<file path="src/rtl/main_control_fsm_pkg.sv">
// Shared processor package: control-FSM state enumeration, opcode constants
// (instruction[15:12]), ALUOp encodings and datapath mux-select codes. The
// ALU control decoder also imports this package.
//
// Optional feature macro: CTRL_JUMP_EN. When it is defined, the JUMP state
// exists and opcode 0111 is a legal jump.
package main_control_fsm_pkg;

  typedef enum logic [3:0] {
    FETCH,
    DECODE,
    MEMADR,
    MEMRD,
    MEMWB,
    MEMWR,
    EXEC,
    RWB,
    BRANCH
`ifdef CTRL_JUMP_EN
    , JUMP
`endif
  } ctrl_state_t;

  localparam logic [3:0] OP_RTYPE = 4'b0000;
  localparam logic [3:0] OP_LW    = 4'b0100;
  localparam logic [3:0] OP_SW    = 4'b0101;
  localparam logic [3:0] OP_BEQ   = 4'b0110;
  localparam logic [3:0] OP_J     = 4'b0111;

  // 2'b11 is never produced by the main control.
  typedef enum logic [1:0] {
    ALU_ADD   = 2'b00,
    ALU_SUB   = 2'b01,
    ALU_FUNCT = 2'b10
  } aluop_t;

  // ALU operand B selects
  localparam logic [1:0] SRCB_REG    = 2'b00;
  localparam logic [1:0] SRCB_FOUR   = 2'b01;
  localparam logic [1:0] SRCB_IMM    = 2'b10;
  localparam logic [1:0] SRCB_IMM_SH = 2'b11;

  // PC source selects
  localparam logic [1:0] PCSRC_ALU    = 2'b00;
  localparam logic [1:0] PCSRC_ALUOUT = 2'b01;
  localparam logic [1:0] PCSRC_JUMP   = 2'b10;

endpackage

</file>
<file path="src/rtl/main_control_fsm.sv">
// Multicycle processor main control FSM.
//
// Ports:
//   clock         sole clock, rising edge
//   reset         synchronous active-high reset
//   opcode[3:0]   instruction[15:12], sampled in DECODE (held by the IR after)
//   mem_ready     memory access completes this cycle
//   ALUOp[1:0]    00 add, 01 subtract, 10 R-type funct decode
//   alu_src_a, alu_src_b[1:0], pc_source[1:0]  datapath mux selects
//   pc_write, pc_write_cond, i_or_d, mem_read, mem_write, ir_write,
//   mem_to_reg, reg_write, reg_dst             datapath strobes/selects
//   illegal_op    one-cycle pulse in DECODE on an undecodable opcode
//   instr_count   retired-instruction counter (wraps at 16 bits)
//
// Optional feature macro: CTRL_JUMP_EN (enables the JUMP state / opcode 0111).
module main_control_fsm
  import main_control_fsm_pkg::*;
(
  input  logic        clock,
  input  logic        reset,
  input  logic [3:0]  opcode,
  input  logic        mem_ready,
  output logic [1:0]  ALUOp,
  output logic        alu_src_a,
  output logic [1:0]  alu_src_b,
  output logic [1:0]  pc_source,
  output logic        pc_write,
  output logic        pc_write_cond,
  output logic        i_or_d,
  output logic        mem_read,
  output logic        mem_write,
  output logic        ir_write,
  output logic        mem_to_reg,
  output logic        reg_write,
  output logic        reg_dst,
  output logic        illegal_op,
  output logic [15:0] instr_count
);

  ctrl_state_t state, next_state;
  aluop_t      aluop;
  logic        retire;
  logic [15:0] instr_count_q;

  always_ff @(posedge clock) begin
    if (reset) begin
      state         <= FETCH;
      instr_count_q <= '0;
    end else begin
      state <= next_state;
      if (retire) instr_count_q <= instr_count_q + 16'd1;
    end
  end

  assign instr_count = instr_count_q;
  assign ALUOp       = aluop;

  always_comb begin
    next_state    = state;
    retire        = 1'b0;
    aluop         = ALU_ADD;
    alu_src_a     = 1'b0;
    alu_src_b     = SRCB_REG;
    pc_source     = PCSRC_ALU;
    pc_write      = 1'b0;
    pc_write_cond = 1'b0;
    i_or_d        = 1'b0;
    mem_read      = 1'b0;
    mem_write     = 1'b0;
    ir_write      = 1'b0;
    mem_to_reg    = 1'b0;
    reg_write     = 1'b0;
    reg_dst       = 1'b0;
    illegal_op    = 1'b0;

    case (state)
      FETCH: begin
        mem_read  = 1'b1;
        alu_src_b = SRCB_FOUR;
        ir_write  = mem_ready;
        pc_write  = mem_ready;
        if (mem_ready) next_state = DECODE;
      end
      DECODE: begin
        alu_src_b = SRCB_IMM_SH;
        case (opcode)
          OP_RTYPE:     next_state = EXEC;
          OP_LW, OP_SW: next_state = MEMADR;
          OP_BEQ:       next_state = BRANCH;
`ifdef CTRL_JUMP_EN
          OP_J:         next_state = JUMP;
`endif
          default: begin
            next_state = FETCH;
            illegal_op = 1'b1;
          end
        endcase
      end
      MEMADR: begin
        alu_src_a  = 1'b1;
        alu_src_b  = SRCB_IMM;
        next_state = (opcode == OP_LW) ? MEMRD : MEMWR;
      end
      MEMRD: begin
        mem_read = 1'b1;
        i_or_d   = 1'b1;
        if (mem_ready) next_state = MEMWB;
      end
      MEMWB: begin
        reg_write  = 1'b1;
        mem_to_reg = 1'b1;
        next_state = FETCH;
        retire     = 1'b1;
      end
      MEMWR: begin
        mem_write = 1'b1;
        i_or_d    = 1'b1;
        if (mem_ready) begin
          next_state = FETCH;
          retire     = 1'b1;
        end
      end
      EXEC: begin
        alu_src_a  = 1'b1;
        alu_src_b  = SRCB_REG;
        aluop      = ALU_FUNCT;
        next_state = RWB;
      end
      RWB: begin
        reg_write  = 1'b1;
        reg_dst    = 1'b1;
        next_state = FETCH;
        retire     = 1'b1;
      end
      BRANCH: begin
        alu_src_a     = 1'b1;
        aluop         = ALU_SUB;
        pc_write_cond = 1'b1;
        pc_source     = PCSRC_ALUOUT;
        next_state    = FETCH;
        retire        = 1'b1;
      end
`ifdef CTRL_JUMP_EN
      JUMP: begin
        pc_write   = 1'b1;
        pc_source  = PCSRC_JUMP;
        next_state = FETCH;
        retire     = 1'b1;
      end
`endif
      default: next_state = FETCH;
    endcase

    // While reset is held the datapath sees the FETCH decode with the PC/IR
    // strobes suppressed, whatever state the register still holds.
    if (reset) begin
      aluop         = ALU_ADD;
      alu_src_a     = 1'b0;
      alu_src_b     = SRCB_FOUR;
      pc_source     = PCSRC_ALU;
      pc_write      = 1'b0;
      pc_write_cond = 1'b0;
      i_or_d        = 1'b0;
      mem_read      = 1'b1;
      mem_write     = 1'b0;
      ir_write      = 1'b0;
      mem_to_reg    = 1'b0;
      reg_write     = 1'b0;
      reg_dst       = 1'b0;
      illegal_op    = 1'b0;
    end
  end

endmodule

</file>
<file path="config.mk">
export PLATFORM = ihp-sg13g2
export DESIGN_NAME = main_control_fsm
export DESIGN_NICKNAME = d
export VERILOG_FILES = /design/src/rtl/main_control_fsm_pkg.sv /design/src/rtl/main_control_fsm.sv
export SDC_FILE = /design/constraint.sdc
export NUM_CORES = 1
export LEC_CHECK = 0
export ABC_CLOCK_PERIOD_IN_PS = 1220
export BUFFER_PORTS_ARGS = -buffer_cell sg13g2_buf_1
export CAP_MARGIN = 20
export CORE_ASPECT_RATIO = 0.9
export CORE_UTILIZATION = 50
export CTS_CLUSTER_DIAMETER = 100
export DETAILED_ROUTE_END_ITERATION = 10
export PLACE_DENSITY_LB_ADDON = 0.1
export SYNTH_ARGS = -nofsm -noshare
export SYNTH_HDL_FRONTEND = slang
export SYNTH_SLANG_ARGS = --single-unit
export TNS_END_PERCENT = 1
</file>
<file path="constraint.sdc">
create_clock -name clock -period 1.22 [get_ports clock]
set_clock_uncertainty 0.2 [all_clocks]
set_input_delay 0.183 -clock clock [delete_from_list [all_inputs] [get_ports clock]]
set_output_delay 0.183 -clock clock [all_outputs]
set_load 0.005 [all_outputs]
</file>
==> impl_metrics.csv, run 1 <==
group,metric,value,unit
place,pre_cts_slack,-0.0235,ns
timing,maxSlewViolCount,0,
place,place_area,3300,um2
worst_hold_path,hold_depth,3,
logic_synthesis,synthFlopType,"dfrbpq_1",
floorplan,die_h,107,um
run_status,violations,"setup timing",
routing,viasPerCell,5.34,
final_layout,final_cell_area,3610,um2
setup_path,cp.arrival,0.92,ns
logic_synthesis,ys_ff_latch,20,
logic_synthesis,synthDistinctLibCells,32,
routing,drtIter0Drc,78,
worst_hold_path,min_from,"opcode[2]",
final_layout,drive_gt1_frac,0.203,
logic_synthesis,synth_commonest_cells,"31 x nor2_1, 20 x dfrbpq_1, 20 x nor2b_1, 15 x mux2_1, 13 x a21oi_1",
run_status,status,"finished, violations left",
timing,layout_setup_ws,-0.0783,ns
logic_synthesis,synth_top_area_cell,"dfrbpq_1",
timing,setup_tns,-0.657,ns
global_routing,grt.total_usage,0.0672,
clock_tree,path_clk_slew,0.04,ns
final_layout,layout.nets,295,
clock_tree,clock_latency,0.19,ns
place,globalplace.congestion,0.469,
timing,finalHoldViolations,0,
global_routing,overflow,0,
timing,drv_fanout,0,
clock_tree,cts-root-buf,"buf_4",
routing,vias,1527,
pwr,ir_drop,3.62,mV
routing,ant_nets,0,
routing,drt-pass1-iter-count,4,
final_layout,antenna_cells,0,
floorplan,rows,18,
floorplan,nWellTaps,0,
clock_tree,numCtsBuffers,5,
setup_path,cp-start-kind,"flip-flop",
setup_path,end_kind,"primary output",
routing,totalWireLength,5790,um
floorplan,dieWidth,115,um
setup_path,r2r_cells,6,
logic_synthesis,synth.avg_cell_area,14.9,um2
floorplan,num_io_pins,40,
routing,wire_per_inst,20.2,um
timing,rsz0062_at_grt,"yes",
timing,maxSlewHeadroom,0.937,
setup_path,critical_path.startpoint,"state[0]",
routing,drc,0,
logic_synthesis,synth_top_area_frac,0.343,
logic_synthesis,yosys_warnings,1,
clock_tree,clockBufferDepth,2,
logic_synthesis,netlist_area,2850,um2
place,dpl.hpwl,4290,um
timing,max_freq,770,MHz
global_routing,antenna_found_initial,0,
logic_synthesis,yosysMostFrequentCell,"nor2_1",
floorplan,initial_core_util,0.530,
place,port_buffers,38,
final_layout,final_core_util,0.669,
global_routing,grt_start_max_net_pins,9,
pwr,p_per_area,363,nW/um2
setup_path,crit_required,0.84,ns
timing,timing.hold.ws,0.0266,ns
setup_path,timing.rr.start,"state[0]",
floorplan,die_area,12200,um2
timing,max_slew.worst_pin.slew,0.157,ns
global_routing,grt_pass1_vias,1533,
final_layout,fin_cells,286,
clock_tree,cts_htree_levels,2,
floorplan,core,5390,um2
setup_path,critical_path.max_fanout,5,
place,placed_cells,273,
setup_path,critPathKind,"reg2out",
timing,period_share,1.06,
worst_hold_path,hold_class,"in2reg",
global_routing,grt_first_pass_wirelength,9300,um
clock_tree,cts.sinks,20,
timing,post-route-min-period,1.30,ns
logic_synthesis,syn_inst,192,
job,cap_violations,0,
pwr,total_power,1.31,mW
clock_tree,cts_tree,"done",
pwr,leakage,127,nW
final_layout,area_growth,26.3,%
timing,setup_violations,24,
logic_synthesis,ys_seq_area_frac,0.343,
logic_synthesis,synth.area.top_cells,"dfrbpq_1 34%, mux2_1 9.5%, nor2_1 7.9%",
worst max-delay path: stages, from the launching register on:
cell and delay (ns):
dfrbpq_2 0.24, buf_8 0.10, nand2b_1 0.07, and2_2 0.12, nor2b_1 0.10, buf_1 0.09
power by group:
part	total, mW	internal [mW]	switching, mW
Clock	0.293	0.151	0.142
Sequential	0.895	0.891	0.00426
Combinational	0.121	0.0515	0.0698
timing repair:
| action | in CTS | in global routing |
|---|---|---|
| resized for setup | 24 | 13 |
| hold buffers | 2 | 0 |
| endpoints found under the hold margin | 1 | 0 |
| pin swaps | 5 | 3 |
| setup endpoints to repair | 24 | 31 |
| setup buffers | 5 | 1 |
cell type report:
class | count | area, um2
fill | 299 | 1780
multi-input combinational | 144 | 1570
sequential | 20 | 985
timing repair buffer | 88 | 769
tie | 21 | 152
clock buffer | 5 | 72.6
inverter | 8 | 50.8
placed cells by master, fill, tap and decap left out, types with 2 or more instances in the layout:
cell	n
a21o_1	4
a21oi_1	11
a21oi_2	10
a221oi_1	2
and2_1	4
and4_2	2
buf_1	63
buf_2	15
buf_4	10
buf_8	3
dfrbpq_1	17
dfrbpq_2	3
dlygate4sd3_1	2
inv_1	6
mux2_1	15
nand2_1	3
nand2_2	2
nand2b_1	4
nand3_1	5
nand4_1	9
nor2_1	26
nor2_2	5
nor2b_1	19
nor3_1	4
nor3_2	2
nor4_2	2
o21ai_1	7
or2_1	2
tiehi	20
routing by layer:
layer   part of all wire  track usage  vias to the layer above  wire, um
Metal3              0.39       0.0947                       21      2250
Metal4             0.019            0                        0       111
Metal5                 0            0                        -         0
Metal2              0.59        0.185                      666      3430
Metal1                 -            -                      840         -
worst paths after layout:
check	end	slack [ns]
hold reg to reg	instr_count[15]	0.18
setup reg to reg	instr_count[3]	-0.04
setup / recovery	reg_write	-0.08
hold / removal	state[3]	0.03
kinds of logic after synthesis:
logic type	Yosys count	synth area share
other	2	0.00509
AO/OA/AOI/OAI	34	0.132
multiplexers	15	0.0954
AND/OR/NAND/NOR	94	0.291
buffers and inverters	26	0.128
XOR/XNOR	1	0.00509
flip-flops	20	0.343
sequential cells by signal, summed over array words and instances, names as in the netlist:
register	flops
state	4
instr_count	16
(Power assumes the default switching activity.)
==> run 2: changes to the inputs <==
--- a/config.mk
+++ b/config.mk
@@ -10,6 +10,7 @@
 export CAP_MARGIN = 20
 export CORE_ASPECT_RATIO = 0.9
 export CORE_UTILIZATION = 50
+export CTS_BUF_LIST = sg13g2_buf_16
 export CTS_CLUSTER_DIAMETER = 100
 export DETAILED_ROUTE_END_ITERATION = 10
 export PLACE_DENSITY_LB_ADDON = 0.1
==> impl_metrics.csv, run 2 (synthesis results as in run 1) <==
group,metric,value,unit
setup_path,cp_cell_sequence,"inv_2 > nand4_1 > buf_1 > buf_1 > a21oi_2 > mux2_1",
routing,ant_nets,0,
clock_tree,clock_latency,0.13,ns
global_routing,grt_first_pass_wirelength,8720,um
final_layout,final_common_cell,"buf_1",
setup_path,end_kind,"flip-flop",
timing,max_freq,813,MHz
floorplan,die_area,12200,um2
timing,finalHoldViolations,0,
worst_hold_path,hold_depth,2,
routing,viasPerCell,5.17,
setup_path,cp-start-kind,"flip-flop",
timing,post-route-min-period,1.23,ns
global_routing,grt_start_max_net_pins,9,
final_layout,drive_gt1_frac,0.171,
routing,drt-pass1-iter-count,4,
timing,drv_fanout,0,
routing,vias,1452,
clock_tree,cts.sinks,20,
clock_tree,path_clk_slew,0.02,ns
routing,route.metal3.wl,2170,um
timing,period_share,1.01,
final_layout,final_cell_mix,"67 x buf_1, 27 x nor2_1, 20 x tiehi, 19 x nor2b_1, 17 x dfrbpq_1",
pwr,ir_drop,4.88,mV
timing,max_slew.worst_pin.slew,0.152,ns
floorplan,core,5390,um2
floorplan,dieWidth,115,um
place,placed_cells,273,
run_status,status,"finished, violations left",
final_layout,antenna_cells,0,
worst_hold_path,min_from,"opcode[3]",
routing,top_layer_used,"Metal4",
floorplan,initial_core_util,0.530,
place,dpl.hpwl,4290,um
setup_path,cp.arrival,1.04,ns
setup_path,crit_family,"buffers and inverters",
clock_tree,clockBufferDepth,2,
floorplan,die_h,107,um
timing,maxSlewViolCount,0,
final_layout,area_growth,28.0,%
run_status,violations,"setup timing",
setup_path,cpMostUsedCell,"buf_1",
final_layout,n_fill_cell,289,
worst_hold_path,hold_path_end,"state[3]",
clock_tree,cts_htree_levels,2,
setup_path,critPathSlowestCell,"dfrbpq_2",
pwr,total_power,1.80,mW
final_layout,layout.nets,290,
setup_path,critical_path.max_fanout,5,
floorplan,nWellTaps,0,
routing,drc,0,
place,globalplace.congestion,0.469,
setup_path,slowest_delay,0.20,ns
final_layout,final_core_util,0.678,
setup_path,reg2reg_to,"instr_count[13]",
pwr,p_per_area,493,nW/um2
global_routing,grt.total_usage,0.0621,
clock_tree,numCtsBuffers,5,
final_layout,largest_reg_flops,16,
setup_path,worst-path-buf-inv,3,
clock_tree,cts_hold_buf,0,
pwr,leakage,128,nW
worst_hold_path,hold_class,"in2reg",
clock_tree,cts-root-buf,"buf_16",
setup_path,crit_required,1.03,ns
routing,wire_per_inst,18.8,um
timing,layout_setup_ws,-0.0104,ns
setup_path,r2r_slack,-0.01,ns
setup_path,r2r_cells,6,
floorplan,rows,18,
setup_path,critPathKind,"reg2reg",
place,port_buffers,38,
global_routing,antenna_found_initial,0,
routing,totalWireLength,5290,um
floorplan,num_io_pins,40,
timing,rsz0062_at_grt,"yes",
job,cap_violations,0,
routing,drtIter0Drc,81,
timing,maxSlewHeadroom,0.940,
clock_tree,cts_tree,"done",
global_routing,overflow,0,
timing,setup_violations,5,
routing,routed-wl-metal4,55,um
routing,wl_metal2,3070,um
setup_path,timing.rr.start,"state[1]",
global_routing,grt_pass1_vias,1481,
final_layout,fin_cells,281,
run 2: power by group:
| part | total [mW] | internal (mW) | switching (mW) |
|---|---|---|---|
| Combinational | 0.105 | 0.0428 | 0.0624 |
| Sequential | 0.899 | 0.895 | 0.00393 |
| Clock | 0.795 | 0.595 | 0.200 |
run 2: layout make-up:
type	instances	area [um2]	area share
clock buffers	5	227	0.0621
inverters	8	50.8	0.0139
multi-input cells	144	1550	0.423
repair buffers	83	691	0.189
tie cells	21	152	0.0417
flip-flops and latches	20	985	0.270
run 2: worst max path at each step:
stage | cells past startpoint | from | to | slack [ns]
global route | 6 | state[1] | instr_count[6] | -0.06
floorplan | 5 | instr_count[0] | instr_count[13] | 0.00007
CTS | 5 | state[0] | reg_write | -0.009
detailed placement | 5 | state[0] | instr_count[3] | -0.02
global placement | 5 | state[0] | instr_count[2] | 0.005
finish | 6 | state[1] | instr_count[13] | -0.01
run 2: worst reg2reg max path: cells and delay by family, from the launching register on:
kind | cells | stage delay [ns]
AOI/OAI and AO/OA | 1 | 0.09
buffers and inverters | 3 | 0.29
DFF | 1 | 0.20
muxes | 1 | 0.17
and+or+nand+nor | 1 | 0.17
run 2: per-stage QoR:
| stage | TNS (ns) | hold slack (ns) | setup WS [ns] | area (um2) |
|---|---|---|---|---|
| 6_report | -0.0258 | 0.0290 | -0.0104 | 3650 |
| 5_1_grt | -0.780 | 0.0395 | -0.0608 | 3650 |
| 4_1_cts | -0.0218 | 0.0242 | -0.00940 | 3620 |
| 3_5_place_dp | -0.0697 | 0.163 | -0.0235 | 3300 |
| 3_3_place_gp | 0 | 0.160 | 0.00474 | 3300 |
| 2_1_floorplan | 0 | 0.0435 | 0.0000659 | 2990 |
run 2: routing by layer:
metal | vias up | track usage
Metal5 | - | 0
Metal2 | 617 | 0.166
Metal4 | 0 | 0
Metal3 | 6 | 0.0917
Metal1 | 829 | -
run 2: what timing repair did:
action                                  CTS  global route
pin swaps                                 4             6
resized for setup                        17            10
setup buffers                             2             1
endpoints found under the setup margin   23            29
==> run 3: changes to the inputs <==
--- a/config.mk
+++ b/config.mk
@@ -5,11 +5,12 @@
 export SDC_FILE = /design/constraint.sdc
 export NUM_CORES = 1
 export LEC_CHECK = 0
+export ABC_AREA = 1
 export ABC_CLOCK_PERIOD_IN_PS = 1220
 export BUFFER_PORTS_ARGS = -buffer_cell sg13g2_buf_1
 export CAP_MARGIN = 20
 export CORE_ASPECT_RATIO = 0.9
-export CORE_UTILIZATION = 50
+export CORE_UTILIZATION = 35
 export CTS_BUF_LIST = sg13g2_buf_16
 export CTS_CLUSTER_DIAMETER = 100
 export DETAILED_ROUTE_END_ITERATION = 10
==> impl_metrics.csv, run 3 <==
group,metric,value,unit
run_status,status,"finished, violations left",
run_status,violations,"setup timing",
setup_path,crit_required,1.03,ns
routing,ant_nets,0,
routing,drtIter0Drc,25,
floorplan,rows,19,
clock_tree,numCtsBuffers,5,
logic_synthesis,synth.area.top_cells,"dfrbpq_1 46%, nor2_1 9.3%, nor3_1 8.1%",
final_layout,fin_cells,261,
global_routing,grt_pass1_vias,1309,
floorplan,num_io_pins,40,
final_layout,final_core_util,0.536,
floorplan,nWellTaps,0,
timing,timing.hold.ws,0.102,ns
clock_tree,cts_tree,"done",
timing,post-route-min-period,1.54,ns
setup_path,critPathKind,"reg2reg",
setup_path,end_kind,"flip-flop",
setup_path,cp.depth,11,
logic_synthesis,yosysMostFrequentCell,"nor2_1",
timing,setup_violations,17,
setup_path,crit_family,"simple AND/OR/NAND/NOR gates",
final_layout,largest_reg_flops,16,
job,cap_violations,0,
routing,vias,1255,
final_layout,layout.nets,270,
clock_tree,cts_hold_buf,0,
timing,layout_setup_ws,-0.322,ns
final_layout,final_cell_mix,"79 x buf_1, 21 x nor2_1, 20 x tiehi, 19 x inv_1, 19 x nand2_1",
timing,drv_fanout,0,
global_routing,antenna_found_initial,0,
logic_synthesis,syn_inst,156,
final_layout,final_common_cell,"buf_1",
final_layout,n_fill_cell,361,
pwr,leakage,182,nW
setup_path,r2r_slack,-0.32,ns
routing,totalWireLength,4740,um
place,port_buffers,38,
logic_synthesis,synthDistinctLibCells,27,
logic_synthesis,netlist_area,2120,um2
timing,maxSlewViolCount,0,
setup_path,cp_cell_sequence,"inv_2 > nor2_2 > nand3_1 > nand3_1 > nand3_1 > nor3_2 > nand3_1 > nor3_2 > nand2_2 > nand2b_2 > nor2b_2",
logic_synthesis,synth.avg_cell_area,13.6,um2
clock_tree,path_clk_slew,0.02,ns
pwr,p_per_area,629,nW/um2
final_layout,area_growth,48.5,%
floorplan,initial_core_util,0.361,
logic_synthesis,synthFlopType,"dfrbpq_1",
logic_synthesis,synth_top_area_frac,0.463,
timing,finalHoldViolations,0,
setup_path,critical_path.startpoint,"state[0]",
logic_synthesis,synth_commonest_cells,"27 x nor2_1, 20 x dfrbpq_1, 20 x inv_1, 19 x nand2_1, 19 x nor3_1",
logic_synthesis,synth_top_area_cell,"dfrbpq_1",
pwr,total_power,1.98,mW
final_layout,antenna_cells,0,
global_routing,grt_start_max_net_pins,9,
floorplan,die_area,12700,um2
setup_path,cp-start-kind,"flip-flop",
timing,max_slew.worst_pin.slew,0.245,ns
logic_synthesis,ys_ff_latch,20,
setup_path,worst-path-buf-inv,1,
clock_tree,cts.sinks,20,
setup_path,critPathSlowestCell,"dfrbpq_2",
final_layout,drive_gt1_frac,0.146,
clock_tree,clock_latency,0.13,ns
clock_tree,clockBufferDepth,2,
place,dpl.hpwl,4040,um
routing,viasPerCell,4.81,
global_routing,overflow,0,
clock_tree,cts_htree_levels,2,
setup_path,crit_end,"instr_count[15]",
routing,drc,0,
timing,setup_tns,-2.50,ns
global_routing,grt_first_pass_wirelength,7780,um
setup_path,timing.rr.start,"state[0]",
logic_synthesis,yosys_warnings,1,
setup_path,critical_path.max_fanout,4,
floorplan,dieWidth,117,um
setup_path,slowest_delay,0.21,ns
pwr,ir_drop,4.99,mV
worst_hold_path,min_from,"opcode[3]",
clock_tree,cts-root-buf,"buf_16",
setup_path,reg2reg_to,"instr_count[15]",
floorplan,die_h,109,um
setup_path,cp.arrival,1.35,ns
setup_path,r2r_cells,11,
logic_synthesis,ys_seq_area_frac,0.463,
timing,period_share,1.26,
global_routing,grt.total_usage,0.0535,
worst_hold_path,hold_class,"in2reg",
timing,rsz0062_at_grt,"yes",
floorplan,core,5860,um2
timing,maxSlewHeadroom,0.902,
setup_path,cpMostUsedCell,"nand3_1",
timing,max_freq,649,MHz
place,globalplace.congestion,0.487,
place,placed_cells,254,
routing,wire_per_inst,18.1,um
routing,drt-pass1-iter-count,4,
run 3: worst min-delay path: cells and delay by family:
kind                   cells  cell delay [ns]
AND/OR/NAND/NOR            3             0.15
buffers and inverters      1             0.07
run 3: area by class of cell:
type / count / area, um2 / area share
inverter: 22 / 129 / 0.0410
clock buffer: 5 / 227 / 0.0722
tie: 21 / 152 / 0.0485
sequential: 20 / 983 / 0.313
timing repair buffer: 89 / 670 / 0.213
multi-input combinational: 104 / 980 / 0.312
run 3: logic make-up (layout without fill, tap and decap cells):
family / count (synthesis) / in the layout / synth area share
buffers and inverters: 30 / 116 / 0.0952
AND/OR/NAND/NOR: 92 / 92 / 0.371
AO/OA/AOI/OAI: 11 / 11 / 0.0574
flip-flops: 20 / 20 / 0.463
other: 2 / 21 / 0.00686
XOR/XNOR: 1 / 1 / 0.00686
run 3: stage by stage:
step / worst slack, ns / instance area [um2]
6_report: -0.322 / 3140
3_5_place_dp: -0.417 / 2820
3_3_place_gp: -0.327 / 2820
2_1_floorplan: -0.374 / 2250
4_1_cts: -0.380 / 3110
5_1_grt: -0.458 / 3140
run 3: routing by layer:
layer	global-route usage	vias to the layer above	routed length, um
Metal1	-	705	-
Metal5	0	-	0
Metal3	0.0829	22	1930
Metal4	0	0	131
Metal2	0.138	528	2670
run 3: how the worst min path moves through the flow:
| stage | to | slack (ns) | depth (start not counted) |
|---|---|---|---|
| after floorplan | instr_count[5] | 0.10 | 2 |
| after global placement | instr_count[11] | 0.11 | 2 |
| after detailed placement | instr_count[10] | 0.12 | 2 |
| after CTS | state[3] | 0.07 | 4 |
| after global routing | state[3] | 0.13 | 4 |
| final | state[3] | 0.10 | 4 |
run 3: timing repair:
| item | 4_1_cts | 5_1_grt |
|---|---|---|
| setup endpoints to repair | 34 | 34 |
| pin swaps | 4 | 5 |
| gates cloned | 0 | 0 |
| setup buffers | 2 | 0 |
| gates resized for setup | 14 | 8 |
run 3: power by group:
group / switching (mW) / internal (mW) / total, mW
combinational: 0.139 / 0.108 / 0.248
sequential: 0.0123 / 0.918 / 0.930
clock: 0.203 / 0.595 / 0.798
total: 0.354 / 1.62 / 1.98
